File: config.mk
export PLATFORM = ihp-sg13g2
export DESIGN_NAME = mem_bus_arbiter_flat
export DESIGN_NICKNAME = d
export VERILOG_FILES = /design/src/rtl/bus_pkg.sv /design/src/rtl/mem_bus_arbiter_if.sv /design/src/rtl/bus_watchdog.sv /design/src/rtl/mem_bus_arbiter.sv /design/src/flat_wrapper.sv
export SDC_FILE = /design/constraint.sdc
export NUM_CORES = 1
export LEC_CHECK = 0
export ABC_AREA = 1
export CAP_MARGIN = 40
export CORE_AREA = 20 20 108 111
export CTS_BUF_LIST = sg13g2_buf_16
export CTS_CLUSTER_DIAMETER = 200
export DETAILED_ROUTE_END_ITERATION = 8
export DIE_AREA = 0 0 128 131
export DONT_BUFFER_PORTS = 1
export GPL_TIMING_DRIVEN = 0
export REMOVE_ABC_BUFFERS = 1
export SYNTH_ARGS = -nofsm -noshare
export SYNTH_HDL_FRONTEND = slang
export SYNTH_HIERARCHICAL = 1
export SYNTH_SLANG_ARGS = --single-unit
File: constraint.sdc
create_clock -name clk -period 3.1 [get_ports clk]
set_input_delay 0.31 -clock clk [delete_from_list [all_inputs] [get_ports clk]]
set_output_delay 0.31 -clock clk [all_outputs]
set_load 0.02 [all_outputs]
File: src/rtl/bus_pkg.sv
// bus_pkg: shared widths, trap word, arbiter state and owner encodings for the memory bus.
package bus_pkg;
    localparam int ADDR_W = 16;
    localparam int DATA_W = 16;
    localparam int STRB_W = 2;
    localparam logic [DATA_W-1:0] TRAP_INSN = 16'hFFFF;
    localparam logic [1:0] M0 = 2'b01;
    localparam logic [1:0] M1 = 2'b10;
    typedef enum logic {IDLE, BUSY} arb_state_t;
endpackage

File: src/rtl/mem_bus_arbiter_if.sv
// mem_bus_arbiter_if: valid/ready memory request channel; master issues, slave completes.
interface mem_bus_arbiter_if;
    import bus_pkg::*;
    logic              valid;
    logic [ADDR_W-1:0] addr;
    logic [DATA_W-1:0] wdata;
    logic [STRB_W-1:0] wstrb;
    logic              ready;
    logic [DATA_W-1:0] rdata;
    modport master (output valid, addr, wdata, wstrb, input ready, rdata);
    modport slave  (input valid, addr, wdata, wstrb, output ready, rdata);
endinterface

File: src/rtl/bus_watchdog.sv
// bus_watchdog: counts stalled cycles and flags expiry once TIMEOUT-1 stalls have accumulated.
module bus_watchdog #(
    parameter int TIMEOUT = 255
) (
    input  logic clk,
    input  logic rst,
    input  logic clr,
    input  logic en,
    output logic expire
);
    logic [15:0] cnt;
    always_ff @(posedge clk) begin
        if (rst || clr) cnt <= '0;
        else if (en) cnt <= cnt + 16'd1;
    end
    always_comb expire = cnt == 16'(TIMEOUT - 1);
endmodule

File: src/rtl/mem_bus_arbiter.sv
// mem_bus_arbiter: grants the shared memory port to m0 or m1 one transaction at a time,
// with fixed or round-robin priority and a watchdog that completes hung requests with TRAP_WORD.
module mem_bus_arbiter
    import bus_pkg::*;
#(
    parameter bit                ROUND_ROBIN = 1'b1,
    parameter int                TIMEOUT     = 255,
    parameter logic [DATA_W-1:0] TRAP_WORD   = TRAP_INSN
) (
    input  logic             clk,
    input  logic             rst,
    mem_bus_arbiter_if.slave  m0,
    mem_bus_arbiter_if.slave  m1,
    mem_bus_arbiter_if.master s,
    output logic [1:0]       grant,
    output logic             timeout_err
);
    arb_state_t state;
    logic pref_m1, busy, ov, expire, trap, done;

    bus_watchdog #(.TIMEOUT(TIMEOUT)) u_wd (
        .clk(clk),
        .rst(rst),
        .clr(!busy),
        .en(busy && !s.ready),
        .expire(expire)
    );

    // A real s_ready in the expiry cycle takes precedence over the trap completion.
    always_comb begin
        busy = state == BUSY;
        ov = grant == M1 ? m1.valid : grant == M0 ? m0.valid : 1'b0;
        trap = busy && ov && expire && !s.ready;
        done = !rst && busy && ov && (s.ready || expire);
        s.valid = !rst && busy && ov && !trap;
        s.addr = grant == M1 ? m1.addr : grant == M0 ? m0.addr : '0;
        s.wdata = grant == M1 ? m1.wdata : grant == M0 ? m0.wdata : '0;
        s.wstrb = grant == M1 ? m1.wstrb : grant == M0 ? m0.wstrb : '0;
        m0.ready = done && grant == M0;
        m1.ready = done && grant == M1;
        m0.rdata = m0.ready ? (s.ready ? s.rdata : TRAP_WORD) : '0;
        m1.rdata = m1.ready ? (s.ready ? s.rdata : TRAP_WORD) : '0;
    end

    always_ff @(posedge clk) begin
        if (rst) begin
            state <= IDLE;
            grant <= '0;
            pref_m1 <= 1'b0;
            timeout_err <= 1'b0;
        end else if (state == IDLE) begin
            if (m0.valid || m1.valid) begin
                state <= BUSY;
                grant <= (m0.valid && m1.valid) ? ((ROUND_ROBIN && pref_m1) ? M1 : M0) : m0.valid ? M0 : M1;
            end
        end else if (done || !ov) begin
            state <= IDLE;
            grant <= '0;
            if (done) pref_m1 <= grant == M0;
            if (trap) timeout_err <= 1'b1;
        end
    end
endmodule

File: src/flat_wrapper.sv
// flat-port wrapper written by rule: the top's interface ports become plain ports
module mem_bus_arbiter_flat import bus_pkg::*;
#(
    parameter bit                ROUND_ROBIN = 1'b1,
    parameter int                TIMEOUT     = 255,
    parameter logic [DATA_W-1:0] TRAP_WORD   = TRAP_INSN
)
  (clk, rst, grant, timeout_err, m0_valid, m0_addr, m0_wdata, m0_wstrb, m0_ready, m0_rdata, m1_valid, m1_addr, m1_wdata, m1_wstrb, m1_ready, m1_rdata, s_valid, s_addr, s_wdata, s_wstrb, s_ready, s_rdata);
  mem_bus_arbiter_if m0_i ();
  mem_bus_arbiter_if m1_i ();
  mem_bus_arbiter_if s_i ();
  input  logic clk;
  input  logic rst;
  output logic [1:0] grant;
  output logic timeout_err;
  input wire logic [$bits(m0_i.valid)-1:0] m0_valid;
  input wire logic [$bits(m0_i.addr)-1:0] m0_addr;
  input wire logic [$bits(m0_i.wdata)-1:0] m0_wdata;
  input wire logic [$bits(m0_i.wstrb)-1:0] m0_wstrb;
  output wire logic [$bits(m0_i.ready)-1:0] m0_ready;
  output wire logic [$bits(m0_i.rdata)-1:0] m0_rdata;
  input wire logic [$bits(m1_i.valid)-1:0] m1_valid;
  input wire logic [$bits(m1_i.addr)-1:0] m1_addr;
  input wire logic [$bits(m1_i.wdata)-1:0] m1_wdata;
  input wire logic [$bits(m1_i.wstrb)-1:0] m1_wstrb;
  output wire logic [$bits(m1_i.ready)-1:0] m1_ready;
  output wire logic [$bits(m1_i.rdata)-1:0] m1_rdata;
  output wire logic [$bits(s_i.valid)-1:0] s_valid;
  output wire logic [$bits(s_i.addr)-1:0] s_addr;
  output wire logic [$bits(s_i.wdata)-1:0] s_wdata;
  output wire logic [$bits(s_i.wstrb)-1:0] s_wstrb;
  input wire logic [$bits(s_i.ready)-1:0] s_ready;
  input wire logic [$bits(s_i.rdata)-1:0] s_rdata;
  assign m0_i.valid = m0_valid;
  assign m0_i.addr = m0_addr;
  assign m0_i.wdata = m0_wdata;
  assign m0_i.wstrb = m0_wstrb;
  assign m0_ready = m0_i.ready;
  assign m0_rdata = m0_i.rdata;
  assign m1_i.valid = m1_valid;
  assign m1_i.addr = m1_addr;
  assign m1_i.wdata = m1_wdata;
  assign m1_i.wstrb = m1_wstrb;
  assign m1_ready = m1_i.ready;
  assign m1_rdata = m1_i.rdata;
  assign s_valid = s_i.valid;
  assign s_addr = s_i.addr;
  assign s_wdata = s_i.wdata;
  assign s_wstrb = s_i.wstrb;
  assign s_i.ready = s_ready;
  assign s_i.rdata = s_rdata;
  mem_bus_arbiter #(.ROUND_ROBIN(ROUND_ROBIN), .TIMEOUT(TIMEOUT), .TRAP_WORD(TRAP_WORD)) u_core (.clk(clk), .rst(rst), .m0(m0_i), .m1(m1_i), .s(s_i), .grant(grant), .timeout_err(timeout_err));
endmodule
==> results by group, run 1 <==
Critical path
  • CP dominant cell by count: buf_1
  • WP data arrival: about 1700 ps
  • Slowest-stage cell, CP: dfrbpq_1
  • CP endpoint kind: output port
  • Crit-path max FO: 8
  • Critical Path Max Stage Delay: 290 ps
  • FF-to-FF path depth: 9
  • Critical setup path kind: register to output port
  • Crit path cell chain: nand2_1, buf_1, buf_1, inv_1, nand3_1, buf_1, buf_1, a21oi_1
  • Nature of the critical path startpoint: register
  • Worst Path Required: 2790 ps
  • Worst reg-to-reg setup slack: roughly 1700 ps

Die
  • N_taps: 0
  • Initial core utilization: 0.444
  • I/O pins: 161
  • Total core area: ~7600 µm²
  • Die W: between 100 and 150 µm
  • Chip height: roughly 130 µm
  • Full die area: 16800 µm²
  • Row count: 23

Drt
  • Vias/cell: 5.51
  • DR WL/cell: about 27 µm
  • Drt total wl: ~8900 µm
  • Drt first pass iters: 5
  • Drt drc: 0
  • ANT nets after route: 0
  • Detailed-route via count: ~1800
  • DRT iter0 DRCs: roughly 150

Clock tree
  • Max clock buf depth: 2
  • H-Tree Depth: 2
  • Worst-Skew Late Latency: 130 ps
  • Root Buffer: buf_16
  • TritonCTS clock tree: built
  • Post-CTS Setup Repair Bufs: 0
  • Hold Buf Count CTS: 0
  • Post-cts sizing count: 0
  • Sink Count: 21
  • Total CTS buffers: 5
  • Clk slew on worst S/H paths: 20 ps

Cells and area
  • Antenna diode count: 0
  • Share of cells above drive strength 1: 0.100
  • Fin cells: about 330
  • Layout area overhead: 8.98%
  • Nets: ~420
  • Final instance area: approximately 3700 µm²

Global routing
  • Initial antenna violation count: 0
  • Largest net degree at the start of global routing: 34
  • Via count of the first global-routing pass: 1600
  • Gr ovfl total: 0
  • Overall Global Routing Usage: 0.0669
  • Global-route wire length before repair: 12400 µm

Pwr
  • P_int: 0.000625 W
  • Clk pwr share: 0.419
  • Pwr Density: 210 nW/µm²
  • Switching power: ~0.00015 W
  • Design Power: between 0.0007 and 0.0008 W
  • Switch share: 0.195
  • LEAKAGE: between 200 and 300 nW
  • Logic pwr share: 0.099
  • Reg power frac: 0.482
  • Maximum VDD drop: roughly 3.3 mV

Placed design
  • GP Congestion: between 0.5 and 0.6
  • Placed inst area: approximately 3500 µm²
  • I/O Buffers: 0
  • HPWL after DPL: between 7000 and 8000 µm
  • Post-Place Cells: ~320

Yosys
  • Synth warn: 5
  • Main synth FF type: dfrbpq_1
  • Ranking of synthesized cells by area: dfrbpq_1 30%, inv_1 11%, nand2_1 10%, o21ai_1 9.9%, a21oi_2 6.8%
  • Distinct cells, synth: 26
  • Mapped cell area: 3390 µm²
  • Share of the yosys chip area belonging to registers: 0.303
  • Mapped Avg Cell Area: about 11 µm²
  • Cell taking the most area after synthesis: dfrbpq_1
  • Gate Count Post-Synth: 300
  • Synthesis-stage register bit count: 21
  • Top cell type's share of synthesized area: 0.303

Timing
  • Slew Limit Headroom: 0.879
  • Max-fanout violation count: 0
  • RSZ-0062 raised after global routing: no
  • Post-route minimum period: around 2000 ps
  • Slew @ Worst Pin: approximately 300 ps
  • Final hold violation count: 0
  • Total Neg Setup Slack: 0 ps
  • Clk_skew: around 1.2 ps
  • Setup-failing EPs final: 0
  • Crit share post-route: 0.658
  • FMAX: 490 MHz
  • Slew Limit Fails: 0

Run status
  • Outcome: completed

Worst hold path
  • WHS Path Cells: 1
  • Hold WC Path Type: primary input to register

Run
  • Max Cap Viol: 0
-- synth_stat cells, types with 3 or more instances --
library cell,count
a21oi_2,16
nor3_2,4
a21oi_1,23
nor2b_1,6
and2_1,3
buf_1,11
nor2_1,21
nand2_1,49
dfrbpq_1,21
nor3_1,14
inv_1,68
nor2b_2,3
nand3_1,8
o21ai_1,37
-- cell families after synthesis --
family / after synthesis / synth area share
AND/OR/NAND/NOR: 116 / 0.290
buffers and inverters: 85 / 0.173
AO/OA/AOI/OAI: 76 / 0.229
flip-flops: 21 / 0.303
other: 2 / 0.00428
-- cell type report --
class                      count  area [µm²]
clock inverter                 3        16.3
clock buffer                   5         227
timing repair buffer          17         123
inverter                      70         388
multi-input combinational    192        1760
fill                         511        3940
tie                           21         152
sequential                    21        1030
-- registers in the layout, summed over array words and instances (netlist names) --
| name | count |
|---|---|
| u_core/u_wd/cnt | 16 |
| u_core/busy | 1 |
| u_core/timeout_err | 1 |
| u_core/pref_m1 | 1 |
| u_core/grant | 2 |
-- layout by cell type (no fill, tap or decap), drive strengths merged --
cell / netlist / layout
tiehi: 2 / 21
and4: 1 / 1
inv: 70 / 73
nor3: 18 / 18
dfrbpq: 21 / 21
nand4: 1 / 1
and2: 3 / 3
buf: 15 / 22
nor2: 22 / 22
nand3: 8 / 8
nor2b: 9 / 9
a21oi: 39 / 39
nand2: 50 / 50
nor4: 2 / 2
o21ai: 37 / 37
nand2b: 2 / 2
-- metal layers --
metal	vias up	routed length, µm	global-route usage
Metal5	-	0	0
Metal2	804	4380	0.164
Metal1	984	-	-
Metal3	25	4490	0.109
Metal4	0	73	0
-- critical path: cells and delay by family (launching register included) --
family | cells | cell delay [ps]
flops | 1 | 290
simple gates | 2 | 280
compound gates | 1 | 230
buf+inv | 5 | 780
-- power by group through the flow --
stage,Clock (W),Sequential [W],Combinational [W]
2_1_floorplan,0,0.000376,0.0000595
3_3_place_gp,0,0.000377,0.0000711
3_5_place_dp,0,0.000377,0.0000762
4_1_cts,0.000331,0.000374,0.0000764
5_1_grt,0.000340,0.000374,0.0000846
6_report,0.000325,0.000374,0.0000767
-- final timing paths --
kind                                       from                  end
worst max register to register      u_core/busy  u_core/u_wd/cnt[15]
worst min register to register   u_core/pref_m1       u_core/pref_m1
worst min-delay path                        rst      u_core/grant[0]
worst max-delay path            u_core/grant[0]          m0_rdata[5]
-- through the flow --
step           hold WS, ps   util  setup slack, ps
2_1_floorplan          272      -             1030
3_3_place_gp           297  0.436              589
3_5_place_dp           308  0.452             1180
4_1_cts                221  0.484             1030
5_1_grt                225  0.484              913
6_report               227  0.484             1060
(Power assumes the default switching activity.)
==> inputs of run 2 (changes only) <==
--- a/config.mk
+++ b/config.mk
@@ -5,13 +5,13 @@
 export SDC_FILE = /design/constraint.sdc
 export NUM_CORES = 1
 export LEC_CHECK = 0
-export ABC_AREA = 1
+export ABC_AREA = 0
 export CAP_MARGIN = 40
-export CORE_AREA = 20 20 108 111
+export CORE_AREA = 20 20 109 112
 export CTS_BUF_LIST = sg13g2_buf_16
 export CTS_CLUSTER_DIAMETER = 200
 export DETAILED_ROUTE_END_ITERATION = 8
-export DIE_AREA = 0 0 128 131
+export DIE_AREA = 0 0 129 132
 export DONT_BUFFER_PORTS = 1
 export GPL_TIMING_DRIVEN = 0
 export REMOVE_ABC_BUFFERS = 1
==> constraint.sdc (replaced) <==
create_clock -name clk -period 2.05 [get_ports clk]
set_input_delay 0.205 -clock clk [delete_from_list [all_inputs] [get_ports clk]]
set_output_delay 0.205 -clock clk [all_outputs]
set_load 0.02 [all_outputs]
==> run 2 against run 1 <==
Against the previous run:
- design area increased by 3.3%
- total power is 53% higher
- clock power rose by 54%
- synthesized cell count shrank 4.7%
- clock skew rose by 0.89 ps
- combinational power rose by 62%
- critical path type unchanged
- area after synthesis rose by 1.2%
- non-clock buffer count up 12
- highest routed layer unchanged
- cell count is 2.1% lower
==> results by group, run 2 <==
Timing
  • Final hold slack: 126 ps (-101 ps)
  • Post-route minimum period: around 1900 ps
  • Crit share post-route: 0.930
  • Slew Limit Headroom: 0.852 (-0.0267)
  • FMAX: ~520 MHz
  • RSZ-0062 raised after global routing: no
  • Total Neg Setup Slack: 0 ps (unchanged)
  • Slew Limit Fails: 0 (unchanged)
  • Max-fanout violation count: 0 (unchanged)
  • Slew @ Worst Pin: 370 ps (+67.0 ps)
  • Clk_skew: 2.07 ps (+0.894 ps)
  • Final hold violation count: 0 (unchanged)
  • Setup-failing EPs final: 0 (unchanged)

Global routing
  • Via count of the first global-routing pass: 1827 (+14%)
  • Largest net degree at the start of global routing: 20 (-41%)
  • Gr ovfl total: 0 (unchanged)
  • Global-route wire length before repair: 13300 µm (+7.6%)
  • Initial antenna violation count: 0 (unchanged)
  • Overall Global Routing Usage: 0.0708 (+0.00395)

Run
  • Max Cap Viol: 0 (unchanged)

Clock tree
  • Post-cts sizing count: 0 (unchanged)
  • Total CTS buffers: 5 (unchanged)
  • Post-CTS Setup Repair Bufs: 0 (unchanged)
  • Root Buffer: buf_16
  • H-Tree Depth: 2 (unchanged)
  • Max clock buf depth: 2 (unchanged)
  • Sink Count: 21 (unchanged)
  • TritonCTS clock tree: built
  • Hold Buf Count CTS: 0 (unchanged)
  • Worst-Skew Late Latency: 130 ps (about the same)
  • Clk slew on worst S/H paths: 20 ps (about the same)

Cells and area
  • Post-layout util: 0.495 (+0.0107)
  • Filler cell count: 489 (-4.3%)
  • Largest reg by FF count: u_core/u_wd/cnt
  • Antenna diode count: 0 (unchanged)
  • Top Registers: u_core/u_wd/cnt x16, u_core/grant x2
  • Number of flip-flops in the largest register: 16 (unchanged)
  • Share of cells above drive strength 1: 0.0311 (-0.0692)
  • Most frequent cells in the layout: 60 x inv_1, 41 x and2_1, 36 x a22oi_1
  • Layout area overhead: 11.3%
  • Nets: 410 (-1.7%)
  • Most common cell after layout, fill and taps aside: inv_1

Worst hold path
  • WHS Path Cells: 1 (unchanged)
  • Hold WC Path Type: primary input to register
  • Hold_sp: rst

Drt
  • DR WL Metal3: 4570 µm (+1.7%)
  • Detailed-route via count: 1970 (+8.7%)
  • Routed length on Metal2: 4900 µm (+12%)
  • Drt drc: 0 (unchanged)
  • Vias/cell: 6.12 (+11%)
  • Drt total wl: 9830 µm (+9.8%)
  • DR WL/cell: 30.5 µm (+12%)
  • ANT nets after route: 0 (unchanged)
  • Drt first pass iters: 4 (-1)
  • DRT iter0 DRCs: 164 (+10%)
  • Metal4 WL post-DR: 359 µm (+390%)

Yosys
  • Mapped Avg Cell Area: 12.0 µm² (+6.1%)
  • Mapped cell area: 3430 µm² (+1.2%)
  • Cell with the most instances after synthesis: inv_1
  • Ranking of synthesized cells by area: dfrbpq_1 30%, a22oi_1 11%, and2_1 11%, inv_1 9.0%, mux2_1 5.8%
  • Synthesis-stage register bit count: 21 (unchanged)
  • Cell taking the most area after synthesis: dfrbpq_1
  • List of most frequent post-synthesis cells: 57 x inv_1, 41 x and2_1, 36 x a22oi_1, 27 x nor2_1, 21 x dfrbpq_1
  • Share of the yosys chip area belonging to registers: 0.300 (-0.00341)
  • Synth warn: 5 (unchanged)
  • Gate Count Post-Synth: 286 (-4.7%)
  • Top cell type's share of synthesized area: 0.300 (-0.00341)
  • Main synth FF type: dfrbpq_1
  • Distinct cells, synth: 29 (+12%)

Pwr
  • Pwr Density: 311 nW/µm² (+48%)
  • Maximum VDD drop: 3.62 mV (+10%)
  • LEAKAGE: 254 nW (+1.2%)

Placed design
  • HPWL after DPL: 8410 µm (+6.7%)
  • GP Congestion: 0.541 (unchanged)
  • I/O Buffers: 0 (unchanged)

Die
  • I/O pins: 161 (unchanged)
  • Row count: 23 (unchanged)
  • Full die area: 17000 µm² (+1.6%)
  • Die W: 129 µm (+0.78%)
  • Total core area: 7720 µm² (+1.1%)
  • Initial core utilization: 0.445 (about the same)
  • Chip height: 132 µm (+0.76%)
  • N_taps: 0 (unchanged)

Critical path
  • Worst R2R Start: u_core/u_wd/cnt[1]
  • Crit-path max FO: 8 (unchanged)
  • Worst reg-to-reg setup slack: 530 ps (-1150 ps)
  • FF-to-FF path depth: 9 (unchanged)
  • Nature of the critical path startpoint: register
  • CP endpoint kind: output port
  • Critical path startpoint: u_core/grant[1]
  • Worst Path Required: 1850 ps (-940 ps)
  • WP data arrival: 1700 ps (-30 ps)
  • Critical setup path kind: register to output port

Run status
  • Outcome: completed
run 2: path summary, 6_finish.rpt:
check	end
min	u_core/timeout_err
max reg2reg	u_core/pref_m1
max	s_valid
min reg2reg	u_core/u_wd/cnt[3]
run 2: per-layer routing:
| metal | track usage | share of wire | up-vias |
|---|---|---|---|
| Metal1 | - | - | 1007 |
| Metal3 | 0.110 | 0.46 | 61 |
| Metal2 | 0.178 | 0.50 | 902 |
| Metal5 | 0 | 0 | - |
| Metal4 | 0.00242 | 0.037 | 0 |
run 2: metrics by stage:
stage	instance area, µm²	setup slack, ps	cells	total power [W]
after detailed placement	3580	289	314	0.000692
after global placement	3370	192	285	0.000681
after global routing	3820	45.0	322	0.00122
after CTS	3820	118	322	0.00120
final	3820	144	322	0.00119
after floorplan	3370	454	285	0.000662
run 2: area by class of cell:
type	count	area, µm²	share of cell area
clock buffers	5	227	0.0594
flip-flops and latches	21	1030	0.269
tie cells	21	152	0.0399
inverters	57	310	0.0812
repair buffers	29	210	0.0551
multi-input cells	186	1880	0.491
clock inverters	3	16.3	0.00427
run 2: worst max-delay path, cell delays in order, from the launching register on:
cell and delay (ps):
dfrbpq_1 290, nor2b_2 180, buf_1 180, and3_2 180, buf_1 140, buf_1 190
nor2_1 80, nor3_1 320
run 2: cell families (layout without fill, tap and decap cells):
family                 count (synthesis)  count (layout)  synth area share
other                                  2              21           0.00423
AND/OR/NAND/NOR                      108             108             0.286
flip-flops                            21              21             0.300
AO/OA/AOI/OAI                         63              63             0.185
buffers and inverters                 77              94             0.150
multiplexers                          11              11            0.0582
XOR/XNOR                               4               4            0.0169
run 2: power by group:
group / total [W] / switching (W) / internal [W]
Sequential: 0.000566 / 0.00000475 / 0.000561
Combinational: 0.000124 / 0.0000930 / 0.0000312
Clock: 0.000499 / 0.000140 / 0.000359
Total: 0.00119 / 0.000238 / 0.000951
